==> src/rtl/cic_integrator_decimator.sv <==
// Integrator and downsampler half of a CIC decimator: STAGES wrap-around integrators at the
// input rate, emitting one full-precision sample plus a one-cycle strobe every R input strobes.
module cic_integrator_decimator #(
    parameter  int INPUT_WIDTH = 16,
    parameter  int STAGES      = 4,
    parameter  int RATE_WIDTH  = 8,
    localparam int ACC_WIDTH   = INPUT_WIDTH + STAGES * RATE_WIDTH
) (
    input  logic                   clock,
    input  logic                   reset,
    input  logic                   enable,
    input  logic [RATE_WIDTH-1:0]  rate,
    input  logic                   strobe_in,
    input  logic [INPUT_WIDTH-1:0] d_in,
    output logic                   strobe_out,
    output logic [ACC_WIDTH-1:0]   d_out
);

    localparam logic [RATE_WIDTH:0] RATE_ONE = 1;

    logic [ACC_WIDTH-1:0]  acc_q [STAGES];
    logic [ACC_WIDTH-1:0]  acc_d [STAGES];
    logic [RATE_WIDTH:0]   count_q, count_d;
    logic [RATE_WIDTH:0]   rate_q, rate_d;
    logic [ACC_WIDTH-1:0]  dout_q, dout_d;
    logic                  strobe_q, strobe_d;
    logic [RATE_WIDTH:0]   rate_sel;
    logic [ACC_WIDTH-1:0]  d_in_ext;
    logic                  last_sample;

    // The counter is one bit wider than the rate port so that rate_q compares exactly
    assign rate_sel    = ({1'b0, rate} <= RATE_ONE) ? RATE_ONE : {1'b0, rate};
    assign d_in_ext    = {{(ACC_WIDTH - INPUT_WIDTH){d_in[INPUT_WIDTH-1]}}, d_in};
    assign last_sample = (count_q == (rate_q - RATE_ONE));

    always_comb begin
        acc_d    = acc_q;
        count_d  = count_q;
        rate_d   = rate_q;
        dout_d   = dout_q;
        strobe_d = 1'b0;
        if (!enable) begin
            for (int k = 0; k < STAGES; k++) begin
                acc_d[k] = '0;
            end
            count_d = '0;
            rate_d  = rate_sel;
            dout_d  = '0;
        end else if (strobe_in) begin
            // Every stage adds the previous stage's old value: one pipeline register per stage
            acc_d[0] = acc_q[0] + d_in_ext;
            for (int k = 1; k < STAGES; k++) begin
                acc_d[k] = acc_q[k] + acc_q[k-1];
            end
            if (last_sample) begin
                count_d  = '0;
                dout_d   = acc_q[STAGES-1];
                strobe_d = 1'b1;
                rate_d   = rate_sel;
            end else begin
                count_d = count_q + RATE_ONE;
            end
        end
    end

    always_ff @(posedge clock) begin
        if (reset) begin
            for (int k = 0; k < STAGES; k++) begin
                acc_q[k] <= '0;
            end
            count_q  <= '0;
            rate_q   <= RATE_ONE;
            dout_q   <= '0;
            strobe_q <= 1'b0;
        end else begin
            for (int k = 0; k < STAGES; k++) begin
                acc_q[k] <= acc_d[k];
            end
            count_q  <= count_d;
            rate_q   <= rate_d;
            dout_q   <= dout_d;
            strobe_q <= strobe_d;
        end
    end

    assign strobe_out = strobe_q;
    assign d_out      = dout_q;

endmodule
==> config.mk <==
export PLATFORM = ihp-sg13g2
export DESIGN_NAME = cic_integrator_decimator
export DESIGN_NICKNAME = d
export VERILOG_FILES = /design/src/rtl/cic_integrator_decimator.sv
export SDC_FILE = /design/constraint.sdc
export NUM_CORES = 1
export LEC_CHECK = 0
export CAP_MARGIN = 40
export CORE_ASPECT_RATIO = 0.9
export CORE_MARGIN = 20
export CORE_UTILIZATION = 30
export DETAILED_ROUTE_END_ITERATION = 10
export DONT_BUFFER_PORTS = 1
export PLACE_DENSITY = 0.55
export RECOVER_POWER = 100
export SYNTH_ARGS = -nofsm -noshare
export SYNTH_HDL_FRONTEND = slang
export SYNTH_SLANG_ARGS = --single-unit
==> constraint.sdc <==
create_clock -name clock -period 3.71 [get_ports clock]
set_clock_uncertainty 0.1 [all_clocks]
set_input_delay 0.5565 -clock clock [delete_from_list [all_inputs] [get_ports clock]]
set_output_delay 0.5565 -clock clock [all_outputs]
set_load 0.01 [all_outputs]
==> flow_metrics.env, run 1 <==
export IMPL_cap_violations=0
export IMPL_synthTopCellsByCount="nor2_1 (448), nand2_1 (369), xnor2_1 (265), dfrbpq_1 (258), buf_1 (250)"
export IMPL_crit_type="reg -> reg"
export IMPL_cts_made_buffers=42
export IMPL_taps=0
export IMPL_coreArea_um2=127000
export IMPL_area_delta_synth_final_pct=4.95
export IMPL_crit_chain="buf_1 > nand2_1 > a221oi_1 > or3_1 > a221oi_1 > nand3b_1 > a221oi_1 > or3_1 > a221oi_1 > nor4_1 > a21oi_1 > o21ai_1 > and3_1 > o21ai_1 > xor2_1 > nor2_1"
export IMPL_slowest_stage="nor4_1"
export IMPL_slowest_delay_ps=340
export IMPL_worstPathArrival_ps=3150
export IMPL_wl_per_cell_um=22.0
export IMPL_reg2reg_setup_slack_ps=620
export IMPL_min_path_type="reg -> reg"
export IMPL_synth_ff_type="dfrbpq_1"
export IMPL_rsz0062_at_grt="no"
export IMPL_post_dp_hpwl_um=52100
export IMPL_ys_types=40
export IMPL_reg2regPathDepth=16
export IMPL_outcome="completed"
export IMPL_vias_per_cell=5.76
export IMPL_drcViolationCount=0
export IMPL_synth_top_area_frac=0.329
export IMPL_drt_first_pass_iters=4
export IMPL_grt_usage=0.0548
export IMPL_yosysSeqAreaShare=0.329
export IMPL_cts_setup_buffers=0
export IMPL_portBuffers=0
export IMPL_worstMarginPinSlew_ps=497
export IMPL_drtIter0Drc=620
export IMPL_hold_buffers=0
export IMPL_routabilityCongestion=0.458
export IMPL_clk_pin_slew_ps=30
export IMPL_cp_required_ps=3770
export IMPL_cts_root_buf="buf_16"
export IMPL_die_h_um=380
export IMPL_syn_cell_area_um2=38400
export IMPL_cp_end_kind="flip-flop"
export IMPL_cts_max_level=3
export IMPL_finalCritPeriodShare=0.834
export IMPL_ctsResizeCount=0
export IMPL_power_density_nw_per_um2=177
export IMPL_syn_area_per_cell_um2=13.2
export IMPL_grt_overflow_total=0
export IMPL_reg2reg_to="acc_q[143]"
export IMPL_relSlewSlack=0.802
export IMPL_synthTopCellsByArea="dfrbpq_1 (33%), xnor2_1 (10%), nor2_1 (8.5%)"
export IMPL_wirelength_um=66700
export IMPL_min_period_ps=3090
export IMPL_hold_worst_slack_ps=213
export IMPL_drive_gt1_frac=0.0217
export IMPL_yosys_area_top_type="dfrbpq_1"
export IMPL_crit_path_max_fanout=7
export IMPL_insertion_delay_ps=280
export IMPL_rows=89
export IMPL_setup_viol=0
export IMPL_drv_fanout=0
export IMPL_n_fill_cell=8574
export IMPL_die_area_um2=158000
export IMPL_min_from="acc_q[46]"
export IMPL_p_leak_uw=5.51
export IMPL_crit_reg2reg_launch="acc_q[98]"
export IMPL_start_util=0.303
export IMPL_synth_most_common_cell="nor2_1"
export IMPL_via_count=17480
export IMPL_ir_drop_uv=3860
export IMPL_antenna_found_initial=0
export IMPL_clk_path_buf_depth=3
export IMPL_tns_ps=0
export IMPL_finalHoldViolCount=0
export IMPL_fin_nets=3057
export IMPL_ys_ff_latch=258
export IMPL_clock_sinks=258
export IMPL_die_x_um=417
export IMPL_detail_route_antenna_nets=0
export IMPL_grt_pass1_wl_um=108000
export IMPL_diodes=0
export IMPL_grt_max_degree=133
export IMPL_syn_inst=2917
export IMPL_regArea_um2=12600
export IMPL_cts_tree="built"
export IMPL_grt_pass1_vias=17862
export IMPL_yosysWarningCount=1
export IMPL_fmax_mhz=323
export IMPL_crit_path_start_kind="flip-flop"
export IMPL_holdPathStages=2
export IMPL_multi_input_area_um2=21900
export IMPL_cpMostUsedCell="a221oi_1"
export IMPL_min_to="d_out[46]"
export IMPL_ios=77
export IMPL_maxSlewViolCount=0
==> sequential cells by signal, indices dropped and copies added, names as in the netlist <==
register and count:
count_q 9, strobe_out 1, d_out 48, acc_q 192, rate_q 8
==> through the flow <==
step,area [um^2],util,power [uW],setup slack (ps),cells
finish,40300,0.318,7160,615,3035
global route,40300,0.318,7380,274,3035
CTS,40400,0.319,7210,729,3035
detailed placement,38100,0.301,4280,734,2985
global placement,38100,0.301,4290,735,2985
floorplan,40300,-,4230,1040,3174
==> layout by cell type (no fill, tap or decap), types with 5 or more instances in the layout <==
| cell type | n |
|---|---|
| buf_16 | 50 |
| a21oi_1 | 177 |
| nor2b_1 | 21 |
| o21ai_1 | 177 |
| a221oi_1 | 44 |
| xnor2_1 | 265 |
| xor2_1 | 124 |
| nand2_1 | 370 |
| nor3_1 | 78 |
| or4_1 | 7 |
| nand3_1 | 71 |
| nand2b_1 | 30 |
| inv_1 | 85 |
| and2_1 | 76 |
| nor2_1 | 450 |
| buf_1 | 168 |
| nand3b_1 | 25 |
| mux2_1 | 17 |
| and4_1 | 5 |
| a22oi_1 | 56 |
| and3_1 | 19 |
| nand4_1 | 28 |
| dfrbpq_1 | 258 |
| or2_1 | 51 |
| or3_1 | 28 |
| tiehi | 258 |
| a21o_1 | 43 |
| nor4_1 | 38 |
==> layout make-up <==
cell class,count,area share
multi-input combinational,2212,0.542
sequential,258,0.313
clock buffer,50,0.0562
tie,258,0.0464
timing repair buffer,168,0.0302
inverter,89,0.0122
==> critical path: cells and delay by family (launching register included) <==
| family | cells | cell delay [ps] |
|---|---|---|
| AOI/OAI and AO/OA | 7 | 1200 |
| and+or+nand+nor | 7 | 1190 |
| DFF | 1 | 220 |
| buffers and inverters | 1 | 180 |
| xor gates and xnor gates | 1 | 100 |
==> power breakdown <==
part	switching [uW]	internal, uW
clock network	942	1960
logic	254	149
registers	36.0	3820
==> kinds of logic after synthesis <==
kind of cell / Yosys count / synth area share
simple gates: 1307 / 0.284
flops: 258 / 0.329
mux: 17 / 0.00802
other cells: 1 / 0.000189
compound gates: 499 / 0.132
buf+inv: 446 / 0.101
xor+xnor: 389 / 0.147
==> per-layer routing <==
layer	track usage	routed length, um	vias up
Metal5	0	0	-
Metal4	0.000659	1270	0
Metal3	0.100	33200	195
Metal2	0.119	32300	7628
Metal1	-	-	9657
==> worst max-delay path by stage <==
stage / start / to / cells past startpoint
5_1_grt: acc_q[98] / acc_q[143] / 16
6_report: acc_q[98] / acc_q[143] / 16
3_3_place_gp: d_in[0] / acc_q[187] / 15
2_1_floorplan: d_in[2] / acc_q[189] / 18
4_1_cts: acc_q[104] / acc_q[95] / 16
3_5_place_dp: d_in[0] / acc_q[181] / 15
Note: power is estimated with default switching activity, not from simulation.
==> run 2: changes to the inputs <==
==> constraint.sdc (replaced) <==
create_clock -name clock -period 3.2 [get_ports clock]
set_clock_uncertainty 0.1 [all_clocks]
set_input_delay 0.48 -clock clock [delete_from_list [all_inputs] [get_ports clock]]
set_output_delay 0.48 -clock clock [all_outputs]
set_load 0.01 [all_outputs]
==> flow_metrics.env, run 2 (synthesis gave the netlist of run 1 again) <==
export IMPL_finalCritPeriodShare=0.915
export IMPL_min_from="reset"
export IMPL_min_period_ps=2930
export IMPL_wirelength_um=67600
export IMPL_cp_required_ps=3260
export IMPL_tns_ps=0
export IMPL_reg2regPathDepth=15
export IMPL_crit_start="acc_q[59]"
export IMPL_relSlewSlack=0.782
export IMPL_drcViolationCount=0
export IMPL_insertion_delay_ps=290
export IMPL_crit_type="reg -> reg"
export IMPL_crit_path_max_fanout=8
export IMPL_regMostFlops="acc_q"
export IMPL_clk_pin_slew_ps=20
export IMPL_clock_sinks=258
export IMPL_path_buf_inv=0
export IMPL_drtIter0Drc=687
export IMPL_n_fill_cell=8537
export IMPL_ios=77
export IMPL_grt_overflow_total=0
export IMPL_layout_setup_ws_ps=273
export IMPL_ir_drop_uv=5070
export IMPL_drive_gt1_frac=0.0240
export IMPL_setup_viol=0
export IMPL_routabilityCongestion=0.460
export IMPL_portBuffers=0
export IMPL_via_count=17570
export IMPL_cts_made_buffers=42
export IMPL_cts_tree="built"
export IMPL_vias_per_cell=5.78
export IMPL_diodes=0
export IMPL_crit_chain="xnor2_1 > nor4_1 > nor2b_2 > and3_1 > a221oi_1 > o21ai_1 > a221oi_1 > nor2_1 > a221oi_1 > a221oi_1 > a221oi_1 > o21ai_1 > xnor2_1 > nor2_2 > mux2_1"
export IMPL_cap_violations=0
export IMPL_reg2reg_to="acc_q[95]"
export IMPL_cpMostUsedCell="a221oi_1"
export IMPL_area_delta_synth_final_pct=5.09
export IMPL_maxSlewViolCount=0
export IMPL_grt_pass1_wl_um=109000
export IMPL_path_delay_family="compound AO/OA/AOI/OAI gates"
export IMPL_detail_route_antenna_nets=0
export IMPL_antenna_found_initial=0
export IMPL_die_x_um=417
export IMPL_reg2reg_setup_slack_ps=270
export IMPL_cp_end_kind="flip-flop"
export IMPL_start_util=0.303
export IMPL_drt_first_pass_iters=5
export IMPL_crit_cells=15
export IMPL_cts_max_level=3
export IMPL_fmax_mhz=342
export IMPL_rsz0062_at_grt="no"
export IMPL_cts_root_buf="buf_16"
export IMPL_largest_reg_flops=192
export IMPL_clk_path_buf_depth=3
export IMPL_final_common_cell="nor2_1"
export IMPL_die_area_um2=158000
export IMPL_worstMarginPinSlew_ps=545
export IMPL_ctsResizeCount=0
export IMPL_post_place_ws_ps=249
export IMPL_endpoint="acc_q[95]"
export IMPL_rows=89
export IMPL_grt_max_degree=133
export IMPL_regArea_um2=12600
export IMPL_taps=0
export IMPL_slowest_delay_ps=290
export IMPL_fin_nets=3060
export IMPL_wl_per_cell_um=22.2
export IMPL_grt_pass1_vias=17953
export IMPL_min_path_type="in -> reg"
export IMPL_die_h_um=380
export IMPL_p_total_uw=8280
export IMPL_dp_cells=2986
export IMPL_power_density_nw_per_um2=205
export IMPL_final_cell_mix="nor2_1 (449), nand2_1 (369), xnor2_1 (265)"
export IMPL_p_leak_uw=5.52
export IMPL_slowest_stage="dfrbpq_1"
export IMPL_worstPathArrival_ps=2990
export IMPL_crit_path_start_kind="flip-flop"
export IMPL_grt_usage=0.0555
export IMPL_crit_reg2reg_launch="acc_q[59]"
export IMPL_post_dp_hpwl_um=52900
export IMPL_drv_fanout=0
export IMPL_outcome="completed"
export IMPL_multi_input_area_um2=21900
export IMPL_stdcell_count=3038
export IMPL_finalHoldViolCount=0
export IMPL_coreArea_um2=127000
export IMPL_hold_buffers=0
-- run 2: worst reg2reg max path: cells and delay by family, from the launching register on --
family / cells / stage delay, ps
xor+xnor: 2 / 250
simple gates: 5 / 740
compound gates: 7 / 1290
mux: 1 / 160
flops: 1 / 290
-- run 2: layout make-up --
| class | count | area share |
|---|---|---|
| Clock buffer | 50 | 0.0561 |
| Inverter | 89 | 0.0122 |
| Multi-Input combinational cell | 2212 | 0.542 |
| Sequential cell | 258 | 0.313 |
| Tie cell | 258 | 0.0463 |
| Timing Repair Buffer | 171 | 0.0308 |
-- run 2: metrics by stage --
step | area, um^2 | util | hold slack, ps
after floorplan | 40300 | - | 183
after global placement | 38200 | 0.301 | 205
after detailed placement | 38200 | 0.301 | 197
after CTS | 40400 | 0.319 | 85.0
after global routing | 40400 | 0.319 | 38.5
final | 40400 | 0.319 | 148
-- run 2: where the power goes --
part | total [uW] | switching (uW) | internal (uW)
clock | 3350 | 1070 | 2270
combinational | 467 | 294 | 173
sequential | 4470 | 43.6 | 4420
total | 8280 | 1410 | 6870
-- run 2: routing by layer --
metal   track usage  vias up  wire length [um]
Metal4            0        0              1090
Metal1            -     9664                 -
Metal3        0.102      186             33400
Metal2        0.121     7720             33100
Metal5            0        -                 0
-- run 2: timing repair --
| action | in CTS | in global routing |
|---|---|---|
| endpoints found under the setup margin | 0 | 3 |
| hold endpoints to repair | 0 | 0 |
| setup buffers | 0 | 2 |
-- run 2: how the worst min path moves through the flow --
stage,end,depth (start not counted)
floorplan,d_out[47],2
global placement,d_out[46],2
detailed placement,d_out[46],2
CTS,rate_q[2],1
global route,rate_q[2],1
finish,rate_q[2],1
==> run 3: changes to the inputs <==
==> constraint.sdc (replaced) <==
create_clock -name clock -period 3.15 [get_ports clock]
set_clock_uncertainty 0.1 [all_clocks]
set_input_delay 0.4725 -clock clock [delete_from_list [all_inputs] [get_ports clock]]
set_output_delay 0.4725 -clock clock [all_outputs]
set_load 0.01 [all_outputs]
==> flow_metrics.env, run 3 (synthesis gave the netlist of run 1 again) <==
export IMPL_tns_ps=0
export IMPL_post_dp_hpwl_um=53000
export IMPL_crit_cells=16
export IMPL_switching_share=0.171
export IMPL_crit_type="reg -> reg"
export IMPL_grt_usage=0.0557
export IMPL_routabilityCongestion=0.458
export IMPL_reg2regPathDepth=16
export IMPL_power_density_nw_per_um2=208
export IMPL_start_util=0.303
export IMPL_maxSlewViolCount=0
export IMPL_final_common_cell="nor2_1"
export IMPL_cts_made_buffers=42
export IMPL_fmax_mhz=349
export IMPL_min_period_ps=2860
export IMPL_p_total_uw=8430
export IMPL_rsz0062_at_grt="no"
export IMPL_cts_max_level=3
export IMPL_portBuffers=0
export IMPL_grt_max_degree=133
export IMPL_drt_first_pass_iters=5
export IMPL_slowest_delay_ps=310
export IMPL_wl_per_cell_um=22.3
export IMPL_clock_sinks=258
export IMPL_power_frac_clock=0.405
export IMPL_crit_reg2reg_launch="acc_q[61]"
export IMPL_grt_pass1_wl_um=109000
export IMPL_min_to="rate_q[7]"
export IMPL_fin_util=0.319
export IMPL_diodes=0
export IMPL_holdPathStages=1
export IMPL_antenna_found_initial=0
export IMPL_worstPathArrival_ps=2920
export IMPL_worstMarginPinSlew_ps=539
export IMPL_drv_fanout=0
export IMPL_p_comb_frac=0.057
export IMPL_detail_route_antenna_nets=0
export IMPL_reg2reg_setup_slack_ps=290
export IMPL_die_x_um=417
export IMPL_crit_path_max_fanout=7
export IMPL_cp_required_ps=3200
export IMPL_grt_overflow_total=0
export IMPL_coreArea_um2=127000
export IMPL_via_count=17534
export IMPL_power_frac_seq=0.538
export IMPL_regMostFlops="acc_q"
export IMPL_hold_worst_slack_ps=150
export IMPL_min_from="reset"
export IMPL_cpMostUsedCell="a221oi_1"
export IMPL_ios=77
export IMPL_fin_nets=3068
export IMPL_cts_setup_buffers=0
export IMPL_drive_gt1_frac=0.0256
export IMPL_reg2reg_to="acc_q[85]"
export IMPL_min_path_type="in -> reg"
export IMPL_drtIter0Drc=649
export IMPL_cap_violations=0
export IMPL_p_int_uw=6980
export IMPL_largest_reg_flops=192
export IMPL_p_leak_uw=5.50
export IMPL_wirelength_um=67800
export IMPL_vias_per_cell=5.76
export IMPL_cts_tree="built"
export IMPL_grt_pass1_vias=18101
export IMPL_outcome="completed"
export IMPL_setup_viol=0
export IMPL_relSlewSlack=0.785
export IMPL_slowest_stage="a221oi_1"
export IMPL_crit_path_start_kind="flip-flop"
export IMPL_insertion_delay_ps=280
export IMPL_cts_root_buf="buf_16"
export IMPL_final_cell_mix="nor2_1 (448), nand2_1 (370), xnor2_1 (265)"
export IMPL_area_delta_synth_final_pct=5.30
export IMPL_finalHoldViolCount=0
export IMPL_ctsResizeCount=0
export IMPL_crit_chain="xor2_1 > nand4_1 > nor2b_2 > and3_1 > a221oi_1 > o21ai_1 > buf_1 > a21oi_1 > a221oi_1 > nor3_1 > o21ai_1 > a221oi_1 > or3_1 > a21oi_1 > xnor2_1 > nor2_1"
export IMPL_path_buf_inv=1
export IMPL_clk_pin_slew_ps=30
export IMPL_path_delay_family="compound AO/OA/AOI/OAI gates"
export IMPL_die_area_um2=158000
export IMPL_hold_buffers=0
export IMPL_ir_drop_uv=5790
export IMPL_die_h_um=380
export IMPL_clk_path_buf_depth=3
export IMPL_cp_end_kind="flip-flop"
export IMPL_p_switching_uw=1440
export IMPL_finalCritPeriodShare=0.909
export IMPL_drcViolationCount=0
export IMPL_rows=89
export IMPL_taps=0
==> run 3: changes by cell type in the layout (fill, tap and decap cells not counted), sizes merged <==
cell / change
buf: +8
==> run 3: metal layers <==
layer,wire length [um],global-route usage,share of wire,vias up
Metal2,33100,0.122,0.49,7625
Metal5,0,0,0,-
Metal4,1260,0.0000527,0.019,0
Metal3,33400,0.102,0.49,227
Metal1,-,-,-,9682
==> run 3: how the worst max path moves through the flow <==
stage,start,endpoint,slack [ps]
floorplan,d_in[2],acc_q[189],570
global placement,acc_q[72],acc_q[44],300
detailed placement,d_in[0],acc_q[181],270
CTS,acc_q[96],acc_q[95],270
global route,acc_q[96],acc_q[76],10
finish,acc_q[61],acc_q[85],290
==> run 3: per-stage QoR <==
step | instances | instance area [um^2] | setup WS (ps)
global route | 3046 | 40500 | 11.2
finish | 3046 | 40500 | 286
floorplan | 3174 | 40300 | 565
CTS | 3045 | 40500 | 270
global placement | 2995 | 38200 | 302
detailed placement | 2995 | 38200 | 268
==> run 3: cell type report <==
class	count	area (um^2)
Clock buffer	50	2270
Inverter	89	492
Fill cell	8590	86300
Tie cell	258	1870
Sequential cell	258	12600
Multi-Input combinational cell	2212	21900
Timing Repair Buffer	179	1310
==> run 3: power groups by stage <==
| stage | Clock [uW] | Combinational, uW | Sequential (uW) |
|---|---|---|---|
| floorplan | 0 | 450 | 4540 |
| global placement | 0 | 478 | 4570 |
| detailed placement | 0 | 476 | 4570 |
| CTS | 3480 | 479 | 4540 |
| global route | 3600 | 542 | 4540 |
| finish | 3410 | 478 | 4540 |
==> run 3: worst register-to-register path: cells and delay by family (launching register included) <==
family	cells	stage delay (ps)
AND/OR/NAND/NOR	6	710
XOR/XNOR	2	280
buffers and inverters	1	160
flip-flops	1	250
AO/OA/AOI/OAI	7	1230
